[src/rtl/ram_arbiter.sv]
// ram_arbiter: two-requester (CPU, DMA) arbiter and access sequencer for a single-port data RAM.
// Each access is one RAM command cycle, an optional read-latency wait, then a one-cycle completion
// pulse. On contention the winner alternates, or the CPU always wins if ROUND_ROBIN is 0.
//
// Ports:
//   Clk, Rst                  clock (rising edge), synchronous active-high reset
//   CpuReq/Wr/Addr/WData      CPU request; attributes held stable while CpuReq is high
//   CpuGnt, CpuDone           one-cycle pulses: command on the RAM bus / access complete
//   CpuRData                  last CPU read data, held until the next CPU read completes
//   Dma*                      same set of signals for the DMA requester
//   RamCs/Wen/Oen/Address/DataIn  RAM command bus (all zero outside the command cycle)
//   RamDataOut                RAM read data
//   Busy                      high whenever the sequencer is not idle
// All outputs are driven straight from flops.
module ram_arbiter #(
  parameter int unsigned AW          = 8,
  parameter int unsigned DW          = 8,
  parameter int unsigned RD_LATENCY  = 1,
  parameter int unsigned ROUND_ROBIN = 1
) (
  input  logic          Clk,
  input  logic          Rst,
  input  logic          CpuReq,
  input  logic          CpuWr,
  input  logic [AW-1:0] CpuAddr,
  input  logic [DW-1:0] CpuWData,
  output logic          CpuGnt,
  output logic          CpuDone,
  output logic [DW-1:0] CpuRData,
  input  logic          DmaReq,
  input  logic          DmaWr,
  input  logic [AW-1:0] DmaAddr,
  input  logic [DW-1:0] DmaWData,
  output logic          DmaGnt,
  output logic          DmaDone,
  output logic [DW-1:0] DmaRData,
  output logic          RamCs,
  output logic          RamWen,
  output logic          RamOen,
  output logic [AW-1:0] RamAddress,
  output logic [DW-1:0] RamDataIn,
  input  logic [DW-1:0] RamDataOut,
  output logic          Busy
);

  localparam int unsigned CW = $clog2(RD_LATENCY + 1);

  typedef enum logic [1:0] {StIdle, StAccess, StWait, StDone} state_e;

  state_e        state_q, state_d;
  // Last granted requester (1 = DMA); during an access it also names the current owner.
  logic          sel_q, sel_d;
  logic          wr_q, wr_d;
  logic [AW-1:0] addr_q, addr_d;
  logic [DW-1:0] wdata_q, wdata_d;
  logic [CW-1:0] cnt_q, cnt_d;
  logic [DW-1:0] cpu_rdata_q, cpu_rdata_d;
  logic [DW-1:0] dma_rdata_q, dma_rdata_d;

  logic          cpu_gnt_q, cpu_gnt_d;
  logic          dma_gnt_q, dma_gnt_d;
  logic          cpu_done_q, cpu_done_d;
  logic          dma_done_q, dma_done_d;
  logic          ram_cs_q, ram_cs_d;
  logic          ram_wen_q, ram_wen_d;
  logic          ram_oen_q, ram_oen_d;
  logic [AW-1:0] ram_addr_q, ram_addr_d;
  logic [DW-1:0] ram_din_q, ram_din_d;
  logic          busy_q, busy_d;

  logic          pick_dma;

  // Next-state logic.
  always_comb begin
    state_d     = state_q;
    sel_d       = sel_q;
    wr_d        = wr_q;
    addr_d      = addr_q;
    wdata_d     = wdata_q;
    cnt_d       = cnt_q;
    cpu_rdata_d = cpu_rdata_q;
    dma_rdata_d = dma_rdata_q;
    pick_dma    = 1'b0;

    unique case (state_q)
      StIdle: begin
        if (CpuReq || DmaReq) begin
          // DMA wins if alone, or on a tie when round-robin says the CPU went last.
          pick_dma = DmaReq && (!CpuReq || ((ROUND_ROBIN != 0) && !sel_q));
          sel_d    = pick_dma;
          wr_d     = pick_dma ? DmaWr    : CpuWr;
          addr_d   = pick_dma ? DmaAddr  : CpuAddr;
          wdata_d  = pick_dma ? DmaWData : CpuWData;
          state_d  = StAccess;
        end
      end
      StAccess: begin
        if (wr_q) begin
          state_d = StDone;
        end else begin
          state_d = StWait;
          cnt_d   = CW'(RD_LATENCY);
        end
      end
      StWait: begin
        if (cnt_q == CW'(1)) begin
          state_d = StDone;
          if (sel_q) begin
            dma_rdata_d = RamDataOut;
          end else begin
            cpu_rdata_d = RamDataOut;
          end
        end else begin
          cnt_d = cnt_q - CW'(1);
        end
      end
      StDone: begin
        state_d = StIdle;
      end
      default: begin
        state_d = StIdle;
      end
    endcase
  end

  // Output values for the next cycle, decoded from the next state so outputs are registered.
  always_comb begin
    ram_cs_d   = (state_d == StAccess);
    ram_wen_d  = ram_cs_d && wr_d;
    ram_oen_d  = ram_cs_d && !wr_d;
    ram_addr_d = ram_cs_d ? addr_d : '0;
    ram_din_d  = (ram_cs_d && wr_d) ? wdata_d : '0;
    cpu_gnt_d  = ram_cs_d && !sel_d;
    dma_gnt_d  = ram_cs_d && sel_d;
    cpu_done_d = (state_d == StDone) && !sel_d;
    dma_done_d = (state_d == StDone) && sel_d;
    busy_d     = (state_d != StIdle);
  end

  always_ff @(posedge Clk) begin
    if (Rst) begin
      state_q     <= StIdle;
      sel_q       <= 1'b1;
      wr_q        <= 1'b0;
      addr_q      <= '0;
      wdata_q     <= '0;
      cnt_q       <= '0;
      cpu_rdata_q <= '0;
      dma_rdata_q <= '0;
      cpu_gnt_q   <= 1'b0;
      dma_gnt_q   <= 1'b0;
      cpu_done_q  <= 1'b0;
      dma_done_q  <= 1'b0;
      ram_cs_q    <= 1'b0;
      ram_wen_q   <= 1'b0;
      ram_oen_q   <= 1'b0;
      ram_addr_q  <= '0;
      ram_din_q   <= '0;
      busy_q      <= 1'b0;
    end else begin
      state_q     <= state_d;
      sel_q       <= sel_d;
      wr_q        <= wr_d;
      addr_q      <= addr_d;
      wdata_q     <= wdata_d;
      cnt_q       <= cnt_d;
      cpu_rdata_q <= cpu_rdata_d;
      dma_rdata_q <= dma_rdata_d;
      cpu_gnt_q   <= cpu_gnt_d;
      dma_gnt_q   <= dma_gnt_d;
      cpu_done_q  <= cpu_done_d;
      dma_done_q  <= dma_done_d;
      ram_cs_q    <= ram_cs_d;
      ram_wen_q   <= ram_wen_d;
      ram_oen_q   <= ram_oen_d;
      ram_addr_q  <= ram_addr_d;
      ram_din_q   <= ram_din_d;
      busy_q      <= busy_d;
    end
  end

  assign CpuGnt     = cpu_gnt_q;
  assign CpuDone    = cpu_done_q;
  assign CpuRData   = cpu_rdata_q;
  assign DmaGnt     = dma_gnt_q;
  assign DmaDone    = dma_done_q;
  assign DmaRData   = dma_rdata_q;
  assign RamCs      = ram_cs_q;
  assign RamWen     = ram_wen_q;
  assign RamOen     = ram_oen_q;
  assign RamAddress = ram_addr_q;
  assign RamDataIn  = ram_din_q;
  assign Busy       = busy_q;

endmodule
[config.mk]
export PLATFORM = asap7
export DESIGN_NAME = ram_arbiter
export DESIGN_NICKNAME = d
export VERILOG_FILES = /design/src/rtl/ram_arbiter.sv
export SDC_FILE = /design/constraint.sdc
export NUM_CORES = 1
export LEC_CHECK = 0
export BUFFER_PORTS_ARGS = -buffer_cell BUFx2_ASAP7_75t_R
export CAP_MARGIN = 20
export CORE_MARGIN = 0.5
export CORE_UTILIZATION = 34
export CORNER = TC
export DETAILED_ROUTE_END_ITERATION = 16
export PLACE_DENSITY_LB_ADDON = 0.08
export SLEW_MARGIN = 20
export SYNTH_ARGS = -nofsm -noshare
export SYNTH_HDL_FRONTEND = slang
export SYNTH_SLANG_ARGS = --single-unit
[constraint.sdc]
# times in ps, capacitances in fF
create_clock -name Clk -period 650 [get_ports Clk]
set_input_delay 130 -clock Clk [delete_from_list [all_inputs] [get_ports Clk]]
set_output_delay 130 -clock Clk [all_outputs]
set_load 10 [all_outputs]
==> impl_metrics.json, run 1 <==
{
  "status": "finished, final reports clean",
  "cp-end-kind": "register",
  "power.internal_mw": 0.129,
  "synthToLayoutAreaGrowth_pct": 25.0,
  "synth_nets": 275,
  "cts_root_buffer": "BUFx2",
  "regToRegStartpoint": "sel_q",
  "switching_power_mw": 0.0743,
  "drc": 0,
  "first_global_vias": 1999,
  "drive_above_1_share_pct": 51.0,
  "cp_data_arrival_time_ps": 372,
  "startpoint": "CpuReq",
  "cts_setup_buffers": 0,
  "r2r_slack_ps": 330,
  "avgSynthCellArea_um2": 0.127,
  "ctsResizeCount": 0,
  "p_clk_share_pct": 19.1,
  "routedWlPerCell_um": 1.48,
  "irDropWorstVdd_v": 0.00127,
  "die_y_um": 10.3,
  "fillers": 493,
  "finish.utilization_pct": 43.2,
  "yosys_register_bits": 45,
  "min_period_ps": 331,
  "cts_tree": "done",
  "max_cap_violations": 0,
  "fp.dieW_um": 10.3,
  "first_iter_violations": 57,
  "comb_power_share_pct": 32.4,
  "crit_chain": "BUFx2 -> INVx2 -> OAI21x1 -> AO21x1 -> AND5x1",
  "hold_start": "cnt_q",
  "vias": 2099,
  "vias_per_cell": 5.61,
  "synth-simple-area-share_pct": 22.1,
  "seq_power_share_pct": 48.5,
  "syn_area_um2": 29.1,
  "ys_seq_area_share_pct": 45.1,
  "gp_congestion": 0.500,
  "grt_max_degree": 21,
  "row_count": 34,
  "final_hold_viol_count": 0,
  "hold_path.class": "reg -> reg",
  "cts_htree_levels": 2,
  "final_cell_mix": "90 x BUFx2, 46 x INVx1, 45 x DFFHQNx1",
  "setup_violations": 0,
  "cts_made_buffers": 5,
  "ys.warnings.count": 1,
  "cp_num_buf_inv": 2,
  "drt_wl_total_um": 552,
  "worst_setup_path_start_kind": "input port",
  "die_area_um2": 105,
  "reg2reg_to": "RamDataIn[7]",
  "dr.pass1.iters": 2,
  "synth_compound_area_share_pct": 19.9,
  "switching_share_pct": 36.5,
  "overflow": 0,
  "clk_pin_slew_ps": 43,
  "synth_fa_ha_area_share_pct": 0,
  "nNetsFinal": 351,
  "power.density_nw_per_um2": 5580,
  "max_freq_mhz": 3020,
  "cellLeakagePower_nw": 33.6,
  "tns_ps": 0,
  "drv_slew": 0,
  "ant_nets": 0,
  "syn_inst": 229,
  "cp_num_cells": 5,
  "clock_sinks": 45,
  "dp.cells": 366,
  "clock_latency_ps": 57,
  "synth_comb_area_leader": "simple AND/OR/NAND/NOR gates",
  "setup.worst_path.class": "in -> reg",
  "max_stage_delay_ps": 73,
  "worstMarginPinSlew_ps": 143,
  "layout_commonest_cell": "BUFx2",
  "dp_hpwl_um": 404,
  "worstPathMaxFanout": 19,
  "crit_slowest_cell": "OAI21x1",
  "ios": 86,
  "coreArea_um2": 84.3,
  "initial_core_util_pct": 34.5,
  "portBuffers": 85,
  "grt_use_total_pct": 6.57,
  "n_antenna_cell": 0,
  "period_share_pct": 51.0,
  "rsz0062_at_grt": "no",
  "required_ps": 691,
  "ff2ff_path_depth": 3,
  "stdcell_count": 374,
  "cts_buffer_depth": 2,
  "cpLargestDelayFamily": "compound AO/OA/AOI/OAI gates",
  "slew_headroom_pct": 55.3,
  "synthDistinctLibCells": 23,
  "clock-skew-final_ps": 5.48,
  "synth_xor_area_share_pct": 0,
  "hold_buffers": 0,
  "crit_end": "RamDataIn[7]",
  "grt_first_pass_wirelength_um": 853
}
## worst min path at each step
stage               cells past startpoint  endpoint  slack [ps]
finish                                  2     cnt_q          75
global route                            2     cnt_q          79
CTS                                     2     cnt_q          76
detailed placement                      2     cnt_q          77
global placement                        2     cnt_q          77
floorplan                               2     cnt_q          74
## flip-flops by register name, indices dropped and copies added (netlist names), 2 cells and up
name and count:
CpuRData 8, DmaRData 8, RamAddress 8, RamDataIn 8
state_q 2
## per-layer routing
layer,global-route usage (%),up-vias,wire length (um)
M7,0,-,0
M6,0,0,0
M5,2.85,0,34
M4,2.71,61,47
M3,12.3,114,242
M2,14.4,1045,227
M1,-,879,-
## metrics by stage
stage                     power, mW  hold slack, ps  setup slack [ps]  cell area, um2
after floorplan               0.158            74.0               362            29.1
after global placement        0.169            76.9               264            35.8
after detailed placement      0.169            77.5               263            35.8
after CTS                     0.205            76.2               327            36.4
after global routing          0.210            78.7               316            36.4
final                         0.203            75.5               319            36.4
## tightest hold or removal path, cell delays in order, from the launching register on
cell and delay, ps:
DFFHQNx1 62, OA211x2 26, NOR2x1 8
## cell families (layout without fill, tap and decap cells)
logic type | after synthesis | in the layout
flip-flops | 45 | 45
AO/OA/AOI/OAI | 54 | 54
buffers and inverters | 65 | 142
AND/OR/NAND/NOR | 65 | 65
## synth_stat cells
cell type	instances	area [um2]
AND2x2	7	0.612
AND2x4	10	1.46
AND3x1	2	0.175
AND5x1	2	0.233
AO21x1	17	1.49
AOI21x1	1	0.117
BUFx12f	1	0.262
BUFx2	8	0.583
BUFx3	6	0.525
BUFx6f	1	0.146
DFFHQNx1	45	13.1
INVx1	46	2.01
INVx2	2	0.117
INVx5	1	0.102
NAND2x1	23	2.01
NOR2x1	3	0.262
OA211x2	33	3.85
OA21x2	1	0.102
OAI21x1	2	0.233
OR2x2	8	0.700
OR2x6	1	0.175
OR3x1	7	0.612
OR4x1	2	0.204
## layout make-up
| type | instances | area, um2 | share of cell area (%) |
|---|---|---|---|
| Clock buffer | 5 | 0.365 | 1.00 |
| Inverter | 49 | 2.23 | 6.13 |
| Clock inverter | 3 | 0.262 | 0.721 |
| Sequential cell | 45 | 13.1 | 36.1 |
| Timing Repair Buffer | 85 | 6.20 | 17.0 |
| Multi-Input combinational cell | 119 | 12.2 | 33.6 |
| Tap cell | 68 | 1.98 | 5.45 |
## power groups by stage
| stage | combinational (mW) | clock (mW) | sequential [mW] |
|---|---|---|---|
| 6_report | 0.0658 | 0.0389 | 0.0985 |
| 3_3_place_gp | 0.0663 | 0 | 0.102 |
| 3_5_place_dp | 0.0662 | 0 | 0.102 |
| 4_1_cts | 0.0664 | 0.0404 | 0.0985 |
| 5_1_grt | 0.0685 | 0.0429 | 0.0990 |
| 2_1_floorplan | 0.0573 | 0 | 0.101 |
(Power assumes the default switching activity.)
==> run 2, diff against run 1 <==
==> constraint.sdc (replaced) <==
# times in ps, capacitances in fF
create_clock -name Clk -period 300 [get_ports Clk]
set_input_delay 60 -clock Clk [delete_from_list [all_inputs] [get_ports Clk]]
set_output_delay 60 -clock Clk [all_outputs]
set_load 10 [all_outputs]
==> run 2 against run 1 <==
  * Power rose by 120%
  * Cell count rose by 1.1%
  * Non-clock buffer count rose by 4
  * First-iteration DRC count fell by 18%
  * Critical path type is now reg -> reg
  * Critical endpoint is now RamDataIn[6]
==> impl_metrics.json, run 2 (synthesis gave the netlist of run 1 again) <==
{
  "status": "finished, final reports clean",
  "stdcell_count": 378,
  "cp-end-kind": "register",
  "cts_htree_levels": 2,
  "m3_wirelength_um": 240,
  "m2Wirelength_um": 219,
  "cts_made_buffers": 5,
  "slew_headroom_pct": 64.1,
  "nNetsFinal": 355,
  "wl_m4_um": 45,
  "min_period_ps": 237,
  "crit_chain": "AND2x4 -> OAI21x1 -> OR2x6 -> INVx5 -> OA211x2",
  "clock_latency_ps": 54,
  "worst_setup_path_start_kind": "register",
  "initial_core_util_pct": 34.5,
  "cts_tree": "done",
  "ios": 86,
  "vias_per_cell": 5.51,
  "die_y_um": 10.3,
  "period_share_pct": 79.1,
  "irDropWorstVdd_v": 0.00298,
  "die_area_um2": 105,
  "first_global_vias": 1978,
  "cp_data_arrival_time_ps": 281,
  "vias": 2083,
  "drv_slew": 0,
  "crit_slowest_cell": "DFFHQNx1",
  "worstPathMaxFanout": 18,
  "dr.pass1.iters": 2,
  "cts_setup_buffers": 0,
  "setup.worst_path.class": "reg -> reg",
  "drc": 0,
  "final_hold_viol_count": 0,
  "overflow": 0,
  "cpLargestDelayFamily": "flip-flops",
  "rsz0062_at_grt": "no",
  "cp_num_cells": 5,
  "dp_hpwl_um": 407,
  "tns_ps": 0,
  "coreArea_um2": 84.3,
  "whs_ps": 20.0,
  "max_cap_violations": 0,
  "final_cell_mix": "91 x BUFx2, 46 x INVx1, 45 x DFFHQNx1",
  "worstMarginPinSlew_ps": 115,
  "drive_above_1_share_pct": 51.6,
  "clock-skew-final_ps": 5.63,
  "cts_buffer_depth": 2,
  "routedWlPerCell_um": 1.44,
  "cts_root_buffer": "BUFx2",
  "grt_max_degree": 21,
  "first_iter_violations": 47,
  "clock_sinks": 45,
  "synthToLayoutAreaGrowth_pct": 26.3,
  "cellLeakagePower_nw": 34.2,
  "power.density_nw_per_um2": 12000,
  "fillers": 471,
  "ff2ff_path_depth": 5,
  "required_ps": 343,
  "holdPathStages": 2,
  "ant_nets": 0,
  "fp.dieW_um": 10.3,
  "gp_congestion": 0.500,
  "setup_violations": 0,
  "totalPowerFinal_mw": 0.441,
  "multi_input_area_um2": 12.2,
  "dp.cells": 370,
  "ctsResizeCount": 0,
  "portBuffers": 85,
  "max_freq_mhz": 4210,
  "hold_buffers": 0,
  "cp_num_buf_inv": 1,
  "row_count": 34,
  "clk_pin_slew_ps": 41,
  "max_stage_delay_ps": 81,
  "layout_commonest_cell": "BUFx2",
  "drt_wl_total_um": 544,
  "seq_area_um2": 13.1,
  "grt_use_total_pct": 6.49,
  "hold_path.class": "in -> reg",
  "n_antenna_cell": 0,
  "grt_first_pass_wirelength_um": 831
}
run 2: cell types whose count changed in the layout (fill, tap and decap cells not counted), sizes merged:
cell | before | now
BUF | 90 | 96
INV | 52 | 50
run 2: per-stage QoR:
step	instance area (um2)	worst slack (ps)	util [%]
2_1_floorplan	29.1	63.4	-
3_3_place_gp	36.1	39.0	42.9
3_5_place_dp	36.1	36.8	42.9
4_1_cts	36.7	61.0	43.6
5_1_grt	36.7	52.2	43.6
6_report	36.7	62.6	43.6
run 2: report_power, final:
part	total, mW	switching (mW)	internal [mW]
sequential	0.213	0.0107	0.202
clock	0.0839	0.0561	0.0277
combinational	0.145	0.0883	0.0564
run 2: area by class of cell:
type | count | share of cell area (%)
sequential | 45 | 35.7
timing repair buffer | 89 | 17.8
clock inverter | 1 | 0.198
inverter | 49 | 6.07
tap | 68 | 5.40
clock buffer | 7 | 1.51
multi-input combinational | 119 | 33.3
run 2: worst paths after layout:
| path | startpoint | end | slack, ps |
|---|---|---|---|
| setup reg to reg | state_q[0] | RamDataIn[6] | 63 |
| setup / recovery | state_q[0] | RamDataIn[6] | 63 |
| hold / removal | Rst | cnt_q | 20 |
| hold reg to reg | cnt_q | cnt_q | 75 |
run 2: metal layers:
layer  track usage, %  part of all wire (%)  up-vias
M1                  -                     -      887
M2               13.9                    40     1026
M3               12.2                    44      110
M4               2.95                   8.3       60
M5               2.85                   7.2        0
M6                  0                     0        0
M7                  0                     0        -
